`src/rtl/minibus_pkg.sv`:
```
// minibus_pkg: shared minibus request/response types and arbiter state
package minibus_pkg;
  typedef struct packed {
    logic        ren;
    logic        wen;
    logic [31:0] addr;
    logic [31:0] wdata;
    logic [3:0]  wstrb;
  } minibus_req_pack;
  typedef struct packed {
    logic        ready;
    logic        error;
    logic [31:0] rdata;
  } minibus_res_pack;
  typedef enum logic {IDLE, BUSY} minibus_arb_state_e;
  function automatic logic req_active(input minibus_req_pack r);
    return r.ren | r.wen;
  endfunction
endpackage

```
`src/rtl/minibus_rr_picker.sv`:
```
// minibus_rr_picker: first requester at or after ptr, wrapping modulo N
module minibus_rr_picker #(
  parameter int N  = 4,
  parameter int IW = $clog2(N)
) (
  input  logic [N-1:0]  req,
  input  logic [IW-1:0] ptr,
  output logic [IW-1:0] grant,
  output logic          any
);
  logic [IW-1:0] idx;
  // Walk offsets from farthest to nearest so the nearest requester wins last
  always_comb begin
    grant = '0;
    idx   = '0;
    for (int i = N - 1; i >= 0; i--) begin
      idx = IW'((int'(ptr) + i) % N);
      if (req[idx]) grant = idx;
    end
  end
  assign any = |req;
endmodule

```
`src/rtl/minibus_rr_arbiter.sv`:
```
// minibus_rr_arbiter: round-robin N-master to single-decoder minibus arbiter
module minibus_rr_arbiter
  import minibus_pkg::*;
#(
  parameter int NUM_MASTERS    = 4,
  parameter int TIMEOUT_CYCLES = 256,
  localparam int IW = $clog2(NUM_MASTERS),
  localparam int CW = $clog2(TIMEOUT_CYCLES) + 1
) (
  input  logic                               clk,
  input  logic                               nrst,
  input  minibus_req_pack [NUM_MASTERS-1:0] m_req,
  output minibus_res_pack [NUM_MASTERS-1:0] m_res,
  output minibus_req_pack                    s_req,
  input  minibus_res_pack                    s_res,
  output logic [IW-1:0]                      grant_id,
  output logic                               busy
);
  minibus_arb_state_e     state;
  logic [IW-1:0]          rr_ptr, pick, next_ptr;
  logic [CW-1:0]          cnt;
  logic [NUM_MASTERS-1:0] reqs;
  logic                   any, active, timeout;
  for (genvar g = 0; g < NUM_MASTERS; g++) begin : g_req
    assign reqs[g] = req_active(m_req[g]);
  end
  minibus_rr_picker #(.N(NUM_MASTERS)) u_picker (
    .req  (reqs),
    .ptr  (rr_ptr),
    .grant(pick),
    .any  (any)
  );
  assign busy     = state == BUSY;
  assign active   = reqs[grant_id];
  assign next_ptr = int'(grant_id) == NUM_MASTERS - 1 ? '0 : grant_id + IW'(1);
  assign timeout  = TIMEOUT_CYCLES != 0 && int'(cnt) == TIMEOUT_CYCLES - 1 && !s_res.ready && active;
  // Connect the granted master to the decoder; a timeout substitutes an error reply
  always_comb begin
    s_req = busy && !timeout ? m_req[grant_id] : '0;
    m_res = '0;
    if (busy) m_res[grant_id] = timeout ? minibus_res_pack'{ready: 1'b1, error: 1'b1, rdata: 32'h0} : s_res;
  end
  // Arbitrate in IDLE; leave BUSY on ready, timeout or an abandoned request
  always_ff @(posedge clk or negedge nrst) begin
    if (!nrst) begin
      state    <= IDLE;
      rr_ptr   <= '0;
      grant_id <= '0;
      cnt      <= '0;
    end else if (!busy) begin
      if (any) begin
        state    <= BUSY;
        grant_id <= pick;
        cnt      <= '0;
      end
    end else if (s_res.ready || !active || timeout) begin
      state  <= IDLE;
      rr_ptr <= next_ptr;
    end else if (cnt != '1) begin
      cnt <= cnt + CW'(1);
    end
  end
endmodule

```
`config.mk`:
```
export PLATFORM = asap7
export DESIGN_NAME = minibus_rr_arbiter
export DESIGN_NICKNAME = d
export VERILOG_FILES = /design/src/rtl/minibus_pkg.sv /design/src/rtl/minibus_rr_picker.sv /design/src/rtl/minibus_rr_arbiter.sv
export SDC_FILE = /design/constraint.sdc
export NUM_CORES = 1
export LEC_CHECK = 0
export ABC_AREA = 1
export ABC_CLOCK_PERIOD_IN_PS = 320
export CAP_MARGIN = 20
export CORE_AREA = 1 1 16.8 17
export CORNER = TC
export CTS_CLUSTER_SIZE = 25
export DETAILED_ROUTE_END_ITERATION = 10
export DIE_AREA = 0 0 17.8 18
export DONT_BUFFER_PORTS = 1
export PLACE_DENSITY_LB_ADDON = 0.1
export SYNTH_ARGS = -nofsm -noshare
export SYNTH_HDL_FRONTEND = slang
export SYNTH_SLANG_ARGS = --single-unit
export TNS_END_PERCENT = 5
```
`constraint.sdc`:
```
# times in ps, capacitances in fF
create_clock -name clk -period 320 [get_ports clk]
set_input_delay 32 -clock clk [delete_from_list [all_inputs] [get_ports clk]]
set_output_delay 32 -clock clk [all_outputs]
set_load 2 [all_outputs]
```
* Word level (Yosys, flattened, before mapping)
Index checks and enable logic that the tools add are counted.
Word-level totals: flip-flop bits (word level) 14, bits of input ports 316, output and inout port bits 209, word-level logic and storage cells 69
Operators by class: add/sub/neg operators 5, magnitude comparators 6, equal/unequal tests 5, multiplexer cells 29, bitwise gates (word level) 6, reductions and logical operators 14
Operators with widths (number):
- binary-select mux 70 bit (select 2 bit) | 1
- two-way mux 70 bit | 2
- bitwise AND 136 bit | 1
- two-way mux 136 bit | 1
- demux 34 bit (select 2 bit) | 1
- two-way mux 34 bit | 2
- two-way mux 9 bit | 4
- < comparator 2 x 3 -> 1 bit, second input constant | 5
- binary-select mux 1 bit (select 2 bit) | 5
- two-way mux 2 bit | 5
- adder 9 x 1 -> 9 bit, second input constant | 1
- == test 9 bit, second input constant | 1
- != test 9 bit, second input constant | 1
- two-way mux 1 bit | 8
- adder 2 x 1 -> 2 bit, second input constant | 2
- adder 2 bit, second input constant | 2
- logical AND 1 bit | 4
- bitwise OR 1 bit | 4
- AND reduction 2 bit | 2
- OR reduction 4 bit | 1
- logical NOT 1 bit | 3
- AND reduction 3 bit | 1
- == test 2 x 1 -> 1 bit, second input constant | 1
- greater-or-equal comparator 2 x 1 -> 1 bit, second input constant | 1
- 5 further kinds | 6

* Longest topological paths before layout
Gate-level depths: netlist (run 1).
depth after elaboration 8, mapped depth 10, depth with buffers taken out 9

* By module
Synthesis (run 1) repeated with hierarchy kept, for this count alone.
Second synthesis, totals: cell total of the unflattened synthesis 594, area, all modules 69.678 um^2
Modules (own cells, without submodules):
- minibus_rr_arbiter | times used 1, cells each 550, area each 65.406 um^2, sequential area each 5.307 um^2
- minibus_rr_picker | times used 1, cells each 44, area each 4.272 um^2, sequential area each 0.000 um^2

* Least setup slack after synthesis (run 1)
OpenSTA, ideal clock, no wires.
path type reg-to-output, from reg cnt[0], to out m_res[102] in the netlist's numbering, data arrival time 290.6 ps, required time 288.0 ps, setup slack -2.6 ps, stages on the path, launching flop included 11, buffers on the path 2, path through DFFASRHQNx1 NOR2x1 AND3x1 INVx1 NOR2x1 NAND2x1 INVx2 NAND2x2 BUFx6f BUFx6f AND3x1
RTL lines:
- start: declaration | RTL line minibus_rr_arbiter.sv:21 | logic [CW-1:0] cnt;
- start signal: assignment | RTL line minibus_rr_arbiter.sv:60 | cnt <= cnt + CW'(1);
- end: declaration | RTL line minibus_rr_arbiter.sv:13 | output minibus_res_pack [NUM_MASTERS-1:0] m_res,

==> run metrics, run 1 <==
CP Data Arrival Time 343 ps; H-tree depth 1; clk root buf BUFx4; maxcap violations 0; Port Buffers 0; Num CTS Buffers 3; # clock sinks 14; Die ar. 320 sq um; Place WS -39.6 ps; die width 17.8 um; router iterations before antenna repair 4; failing checks setup timing; GRT overflow 0; Final Max Slew Viols 0; Synth cell types 26; top area cells in the synthesized netlist AND3x1 17%, NOR2x1 11%, AOI22x1 8.2%; Worst setup startpoint cnt[1]; # DRC 0; Sw Pwr 0.00103 W; share of synthesized flip-flops with an asynchronous set or reset 100%; post-synth top area share 16.7%; Crit Path Class flop to output pin; Avg Inst Size Synth 0.100 sq um; Tot Pwr 0.00187 W; crit path time final 375 ps; Final ANT Viol Nets 0; Area Overhead vs Synth 20.2%; largest net degree at the start of global routing 52; Routability Congestion 0.596; IO Pins 525; Primary FF master, synth DFFASRHQNx1; vias per cell 8.45; CTS tree done; most common cell in the netlist AND3x1; Gate power share 94.0%; P_int 0.000838 W; Yosys warnings 1; GRT Total Usage 9.74%; R2R Path Start grant_id[0]; Seq/Total Area, Yosys 7.69%; Sw Share 55.2%; unrepaired setup endpoints after global routing true; max_slew headroom 61.5%; Hold Vio Cnt, Final 0; Starting Density 27.9%; Yosys reg bits 14; Total Wirelength 2860 um; Worst-path clk slew 19 ps; area leader, netlist AND3x1; vias in the first global route 6579; peak supply drop 6.21 mV; NumNets Final 1030; wire per inst 3.45 um; Syn Inst Count 687; core area 247 sq um; Crit. End Element output pin; fraction of layout cells with a size suffix above 1 39.6%; clock skew 2.58 ps; Die Y 18 um; Final period util 117%; worst skew pair latency 50 ps; Initial DRC Count 250; Max Freq 2670 MHz; Pwr Density 22600 nW/um^2; synthesized area 69.0 sq um; top cells by count, synth 132 x AND3x1, 85 x NOR2x1, 84 x INVx1; worst min-delay path class input port to asynchronous set/reset pin; crit path max fanout 9; Seq pwr share 3.7%; setup violators final 206; row count 58; Pleak 74.1 nW; DP HPWL 2330 um; required time worst endpoint 288 ps; worst slew pin tran 123 ps; Max Buffers Root-to-Sink 2; Clk pwr share 2.4%; PnR worst setup slack -55.0 ps; Routed M2 length 853 um; M3 WL 1190 um; routed length on M4 456 um; status finished with violations; vias post-DR 7009; first-pass GRT wire length 3970 um; startpoint types flop; # diodes 0
==> registers in the layout, summed over array words and instances (netlist names) <==
register  flops
rr_ptr        2
cnt           9
busy          1
grant_id      2
==> worst max-delay path: stages (launching register included) <==
cell         delay, ps
DFFASRHQNx1         65
NOR2x1              19
AND3x2              34
INVx2                8
NOR2x1              14
NAND2x1             15
INVx2               13
NAND2x2             14
BUFx6f              21
NAND2x2             14
BUFx12f             26
BUFx12f             24
NOR2x1              18
==> kinds of logic (layout without fill, tap and decap cells) <==
| family | Yosys count | count (layout) | share of synthesized area [%] |
|---|---|---|---|
| compound gates | 216 | 216 | 37.8 |
| simple gates | 295 | 295 | 37.8 |
| xor+xnor | 8 | 8 | 1.86 |
| other cells | 1 | 14 | 0.0634 |
| flops | 14 | 14 | 7.69 |
| buf+inv | 153 | 166 | 14.8 |
==> what timing repair did <==
action                     CTS  global route
pin swaps                    6             9
setup endpoints to repair  207           206
hold endpoints to repair    14             2
resized for setup          122            45
hold buffers                 2             1
setup buffers                9             2
gates cloned                 9             0
==> area by class of cell <==
type	count	area (sq um)
fill	1162	164
tap	116	3.38
tie	14	0.612
timing repair buffer	75	10.1
clock buffer	4	0.481
sequential	14	5.31
multi-input combinational	519	59.1
inverter	87	3.94
==> power by group through the flow <==
stage / Combinational (W) / Sequential, W / Clock (W)
global placement: 0.00147 / 0.0000731 / 0
detailed placement: 0.00148 / 0.0000737 / 0
CTS: 0.00174 / 0.0000693 / 0.0000455
finish: 0.00176 / 0.0000688 / 0.0000442
floorplan: 0.00132 / 0.0000687 / 0
global route: 0.00183 / 0.0000697 / 0.0000473
==> path summary, 6_finish.rpt <==
| path | end | slack (ps) | cells past startpoint |
|---|---|---|---|
| hold / removal | cnt[4] | 15 | 3 |
| max in group asynchronous | cnt[1] | 287 | 3 |
| min in group clk | grant_id[1] | 28 | 6 |
| setup / recovery | s_req[25] | -55 | 12 |
| setup reg to reg | cnt[3] | 43 | 8 |
| hold reg to reg | cnt[8] | 60 | 1 |
==> layout by cell type (no fill, tap or decap), types with 5 or more instances in the layout <==
cell type and count:
BUFx3 44, BUFx6f 7, AND3x1 91, XOR2x2 7, OA21x2 39, AOI22x1 39, AO21x1 5, AND3x4 21
TIEHIx1 14, BUFx4 5, AND2x2 9, NOR2x1 41, AO22x2 13, INVx1 83, OA211x2 39, AO22x1 19
NAND2x1 62, OAI21x1 19, AOI21x1 42, NOR2x2 46, DFFASRHQNx1 14, AND3x2 20, BUFx12f 12
==> through the flow <==
stage / TNS [ps] / cell area [sq um] / std cells / hold WS [ps] / utilization, %
6_report: -8866 / 82.9 / 829 / 14.7 / 33.6
5_1_grt: -11794 / 82.9 / 829 / 15.8 / 33.6
4_1_cts: -8677 / 81.2 / 826 / 0.238 / 32.9
3_5_place_dp: -2362 / 72.1 / 802 / 11.2 / 29.2
3_3_place_gp: -1574 / 72.1 / 802 / 11.1 / 29.2
2_1_floorplan: 0 / 69.6 / 700 / 10.8 / -
==> metal layers <==
| layer | global-route usage (%) | vias up |
|---|---|---|
| M7 | 0 | - |
| M5 | 6.37 | 2 |
| M3 | 17.8 | 792 |
| M2 | 18.3 | 3468 |
| M1 | - | 2405 |
| M4 | 5.87 | 340 |
| M6 | 0 | 2 |
Note: power is estimated with default switching activity, not from simulation.
==> inputs of run 2 (changes only) <==
--- a/config.mk
+++ b/config.mk
@@ -18,4 +18,3 @@
 export SYNTH_ARGS = -nofsm -noshare
 export SYNTH_HDL_FRONTEND = slang
 export SYNTH_SLANG_ARGS = --single-unit
-export TNS_END_PERCENT = 5
==> run 2 against run 1 <==
  * The run still ends with setup timing unresolved
  * Routed wire length grew 6.9%
  * Cell count up 3.4%
  * Sequential cell count unchanged
  * Clock skew barely moved
  * Critical path depth fell by 1
  * Die area is the same
  * Sequential share of layout area decreased by 1.2 points
  * Global-route usage increased by 0.14 points
  * Sequential power barely moved
  * Power is 12% higher
  * Worst setup slack got worse by 2.1 ps
  * Largest power group unchanged
==> run metrics, run 2 (synthesized netlist as in run 1, its figures left out) <==
wire per inst 3.57 um; maxcap violations 0; CP cell instances BUFx3 > NOR2x2 > AOI21x1 > OAI21x1 > NOR2x2 > NAND2x2 > BUFx6f > BUFx12f > BUFx6f > BUFx12f > AND3x4; most common cell after layout, fill and taps aside AND3x4; most frequent cells in the layout 126 x AND3x4, 83 x INVx1, 70 x NOR2x2, 62 x NAND2x1, 45 x BUFx3; Sw Share 53.2%; core area 247 sq um; Sw Pwr 0.00111 W; NumNets Final 1058; Port Buffers 0; Pwr Density 20300 nW/um^2; worst min-delay path class input port to asynchronous set/reset pin; vias in the first global route 6601; number of flip-flops in the largest register 9; Pleak 111 nW; highest-delay cell along the critical path DFFASRHQNx1; Seq pwr share 3.3%; CP max stage delay 77 ps; crit path buf inv count 5; Crit Path Class flop to output pin; max_slew headroom 59.7%; largest net degree at the start of global routing 52; Layout fillers 1100; Die Y 18 um; CP Data Arrival Time 345 ps; DP HPWL 2330 um; Worst-path clk slew 19 ps; Worst setup startpoint grant_id[0]; P_int 0.000978 W; Initial DRC Count 170; GRT overflow 0; Total Wirelength 3060 um; PnR worst setup slack -57.1 ps; worst-case reg-to-reg path depth 8; # diodes 0; Final Max Slew Viols 0; Final ANT Viol Nets 0; Final period util 118%; FF-to-FF setup slack 37 ps; Tot Pwr 0.00209 W; Die ar. 320 sq um; setup TNS -9418 ps; worst reg2reg endpoint rr_ptr[1]; Biggest register cnt; vias post-DR 7165; startpoint types flop; top flop regs cnt x9, grant_id x2, rr_ptr x2; row count 58; IO Pins 525; crit path time final 377 ps; worst skew pair latency 50 ps; clock skew 2.62 ps; # clock sinks 14; worst slew pin tran 129 ps; Num CTS Buffers 3; Area Overhead vs Synth 49.0%; Clk pwr share 2.1%; die width 17.8 um; Hold Vio Cnt, Final 0; required time worst endpoint 288 ps; Max Freq 2650 MHz; clk root buf BUFx4; CP endpoint m_res[107]; Crit. End Element output pin; router iterations before antenna repair 3; # DRC 0; Crit path max-delay family buffers and inverters; Place WS -39.6 ps; first-pass GRT wire length 4030 um; H-tree depth 1; Gate power share 94.6%; setup violators final 206; unrepaired setup endpoints after global routing true; Starting Density 27.9%; Cell Count, Final, Fillers Out 857; failing checks setup timing; crit path max fanout 6; peak supply drop 7.05 mV; status finished with violations; R2R Path Start grant_id[1]; GRT Total Usage 9.88%; Placed Instances 802; vias per cell 8.36; CP Depth 11; fraction of layout cells with a size suffix above 1 57.0%; Routability Congestion 0.596; CTS tree done; Max Buffers Root-to-Sink 2
-- run 2: changes by cell type in the layout (fill, tap and decap cells not counted), sizes merged --
cell and delta:
BUF +28
-- run 2: through the flow --
stage	instance area, sq um	hold slack (ps)	utilization (%)
3_5_place_dp	72.1	11.2	29.2
5_1_grt	103	15.8	41.6
6_report	103	14.3	41.6
3_3_place_gp	72.1	11.1	29.2
2_1_floorplan	69.6	10.8	-
4_1_cts	85.8	0.238	34.7
-- run 2: power groups by stage --
stage / logic [W] / registers (W) / clock network [W]
finish: 0.00198 / 0.0000687 / 0.0000443
global route: 0.00205 / 0.0000697 / 0.0000473
floorplan: 0.00132 / 0.0000687 / 0
detailed placement: 0.00148 / 0.0000737 / 0
global placement: 0.00147 / 0.0000731 / 0
CTS: 0.00180 / 0.0000693 / 0.0000455
-- run 2: final cells by class --
| cell class | count | area, sq um | area share, % |
|---|---|---|---|
| Sequential cell | 14 | 5.31 | 5.16 |
| Tie cell | 14 | 0.612 | 0.595 |
| Inverter | 87 | 3.97 | 3.86 |
| Clock buffer | 4 | 0.481 | 0.468 |
| Tap cell | 116 | 3.38 | 3.29 |
| Multi-Input combinational cell | 519 | 72.5 | 70.5 |
| Timing Repair Buffer | 103 | 16.6 | 16.1 |
-- run 2: worst min-delay path by stage --
stage / cells after the start / slack (ps) / endpoint
4_1_cts: 2 / 0.2 / cnt[4]
3_3_place_gp: 0 / 11 / cnt[2]
5_1_grt: 3 / 16 / cnt[4]
2_1_floorplan: 0 / 11 / busy
3_5_place_dp: 0 / 11 / cnt[2]
6_report: 3 / 14 / cnt[4]
-- run 2: repair_timing --
item / CTS / global route
hold buffers: 2 / 1
cloned: 10 / 14
setup buffers: 9 / 16
endpoints found under the hold margin: 14 / 2
pin swaps: 7 / 38
gates resized for setup: 197 / 246
endpoints found under the setup margin: 207 / 206
-- run 2: per-layer routing --
metal | global-route usage, % | routed length (um) | vias up
M1 | - | - | 2461
M2 | 18.8 | 936 | 3606
M3 | 18.2 | 1320 | 783
M4 | 5.84 | 459 | 315
M5 | 6.22 | 342 | 0
M6 | 0 | 0 | 0
M7 | 0 | 0 | -
-- run 2: worst reg2reg max path, stage by stage, from the launching register on --
cell         delay, ps
DFFASRHQNx1         63
BUFx3               25
BUFx3               21
INVx1               14
AND3x1              32
BUFx3               49
NOR2x1              28
AO21x1              28
OAI21x1              8
==> inputs of run 3 (changes only) <==
--- a/config.mk
+++ b/config.mk
@@ -5,14 +5,13 @@
 export SDC_FILE = /design/constraint.sdc
 export NUM_CORES = 1
 export LEC_CHECK = 0
-export ABC_AREA = 1
 export ABC_CLOCK_PERIOD_IN_PS = 320
 export CAP_MARGIN = 20
-export CORE_AREA = 1 1 16.8 17
+export CORE_AREA = 1 1 17.2 17.4
 export CORNER = TC
 export CTS_CLUSTER_SIZE = 25
 export DETAILED_ROUTE_END_ITERATION = 10
-export DIE_AREA = 0 0 17.8 18
+export DIE_AREA = 0 0 18.2 18.4
 export DONT_BUFFER_PORTS = 1
 export PLACE_DENSITY_LB_ADDON = 0.1
 export SYNTH_ARGS = -nofsm -noshare
==> run 3 against run 2 <==
  * Clock power up 4%
  * Critical endpoint is now s_req[65]
  * Routed wire length down 4.5%
  * The flow finishes with violations (hold timing, setup timing)
  * Sequential power up 5.7%
  * Largest cell class unchanged
  * Critical path type unchanged
==> run metrics, run 3 <==
status finished with violations; failing checks hold timing, setup timing; Yosys reg bits 14; peak supply drop 6.50 mV; Layout fillers 1208; CP Data Arrival Time 361 ps; row count 60; Die Y 18.4 um; Num CTS Buffers 3; Max Freq 2550 MHz; setup TNS -7822 ps; worst-case reg-to-reg path depth 4; Final Max Slew Viols 0; Final period util 123%; Starting Density 27.5%; top area cells in the synthesized netlist AND2x2 33%, AO21x1 18%, OA211x2 12%; worst skew pair latency 50 ps; IO Pins 525; Synth cell types 35; clock skew 2.45 ps; most frequent cells in the layout 194 x AND2x2, 146 x AO21x1, 78 x AND2x4, 74 x OA211x2, 65 x OR2x2; Crit Path Class flop to output pin; M3 WL 1140 um; DP HPWL 2230 um; Final ANT Viol Nets 0; GRT overflow 0; Initial DRC Count 200; worst slew pin tran 170 ps; Final Hold Slack -1.82 ps; number of flip-flops in the largest register 9; # clock sinks 14; vias per cell 8.21; required time worst endpoint 288 ps; clk root buf BUFx4; H-tree depth 1; Pwr Density 22400 nW/um^2; Crit. End Element output pin; FF-to-FF setup slack 21 ps; Worst-path clk slew 20 ps; share of synthesized flip-flops with an asynchronous set or reset 100%; Primary FF master, synth DFFASRHQNx1; Avg Inst Size Synth 0.0978 sq um; Layout Utilization 31.5%; setup violators final 206; crit path time final 393 ps; Port Buffers 0; maxcap violations 0; worst min-delay path class input port to asynchronous set/reset pin; PnR worst setup slack -72.6 ps; Syn Inst Count 736; top flop regs cnt x9, grant_id x2, rr_ptr x2; router iterations before antenna repair 3; wire per inst 3.39 um; NumNets Final 1058; most common cell after layout, fill and taps aside AND2x2; Biggest register cnt; max_slew headroom 46.9%; Total Wirelength 2920 um; post-synth top area share 33.1%; Routed M2 length 861 um; Place WS -10.8 ps; worst reg2reg endpoint cnt[3]; vias in the first global route 6490; area leader, netlist AND2x2; synthesized area 72.0 sq um; most common cell in the netlist AND2x2; Seq/Total Area, Yosys 7.37%; fraction of layout cells with a size suffix above 1 69.2%; startpoint types flop; largest net degree at the start of global routing 110; GRT Total Usage 8.99%; Yosys warnings 1; R2R Path Start grant_id[1]; top cells by count, synth 272 x AND2x2, 148 x AO21x1, 74 x OA211x2; Max Buffers Root-to-Sink 2; # DRC 0; Pleak 86.1 nW; CTS tree done; Routability Congestion 0.584; routed length on M4 560 um; Area Overhead vs Synth 14.3%; unrepaired setup endpoints after global routing true; Die ar. 335 sq um; vias post-DR 7073; first-pass GRT wire length 3830 um; core area 262 sq um; die width 18.2 um; crit path max fanout 109; Hold Vio Cnt, Final 3; # diodes 0
## run 3: critical path: stages, from the launching register on
cell         delay [ps]
DFFASRHQNx1          66
BUFx3                27
BUFx12f              22
AND2x4               52
AO21x1               22
OR2x4                30
OA211x2              42
## run 3: area by class of cell
cell class	instances	area, sq um	share of cell area, %
Inverter	13	0.612	0.744
Sequential cell	14	5.31	6.45
Timing Repair Buffer	52	6.53	7.94
Multi-Input combinational cell	644	65.3	79.3
Tap cell	120	3.50	4.25
Tie cell	14	0.612	0.744
Clock buffer	4	0.481	0.585
## run 3: kinds of logic after synthesis
kind of cell / Yosys count / synth area share, %
xor gates and xnor gates: 2 / 0.446
and+or+nand+nor: 380 / 47.1
other: 1 / 0.0608
buffers and inverters: 83 / 9.30
DFF: 14 / 7.37
AOI/OAI and AO/OA: 256 / 35.8
## run 3: routing by layer
metal	track usage, %	vias to the layer above	share of wire [%]
M2	16.8	3483	29
M3	14.9	795	39
M1	-	2509	-
M7	0	-	0
M5	6.35	2	12
M6	0	0	0
M4	7.24	284	19
## run 3: timing repair
action                                  in CTS  in global routing
endpoints found under the hold margin       14                  0
pin swaps                                   39                 20
cloned                                      10                  8
gates resized for setup                     26                101
setup buffers                                3                  6
endpoints found under the setup margin     206                206
hold buffers                                 2                  0
## run 3: stage by stage
stage                     hold WS [ps]  area, sq um  cells  power, W
after floorplan                   10.8         72.6    749   0.00154
after global placement            11.1         73.2    828   0.00162
after detailed placement          11.1         73.2    828   0.00162
after CTS                        0.203         75.9    847   0.00174
after global routing             0.817         82.3    861   0.00191
final                            -1.82         82.3    861   0.00184
## run 3: where the power goes
group	total [W]	internal, W	switching, W
Clock	0.0000460	0.0000273	0.0000186
Combinational	0.00172	0.000887	0.000834
Sequential	0.0000726	0.0000575	0.0000150
Total	0.00184	0.000972	0.000868
## run 3: worst max path at each step
stage                            from         end  slack (ps)
final                     grant_id[0]   s_req[65]         -73
after global routing      grant_id[0]  m_res[127]         -54
after detailed placement  grant_id[0]   m_res[39]         -11
after global placement    grant_id[0]   m_res[76]          -3
after floorplan                cnt[1]    s_req[0]           4
after CTS                 grant_id[0]    m_res[8]         -45
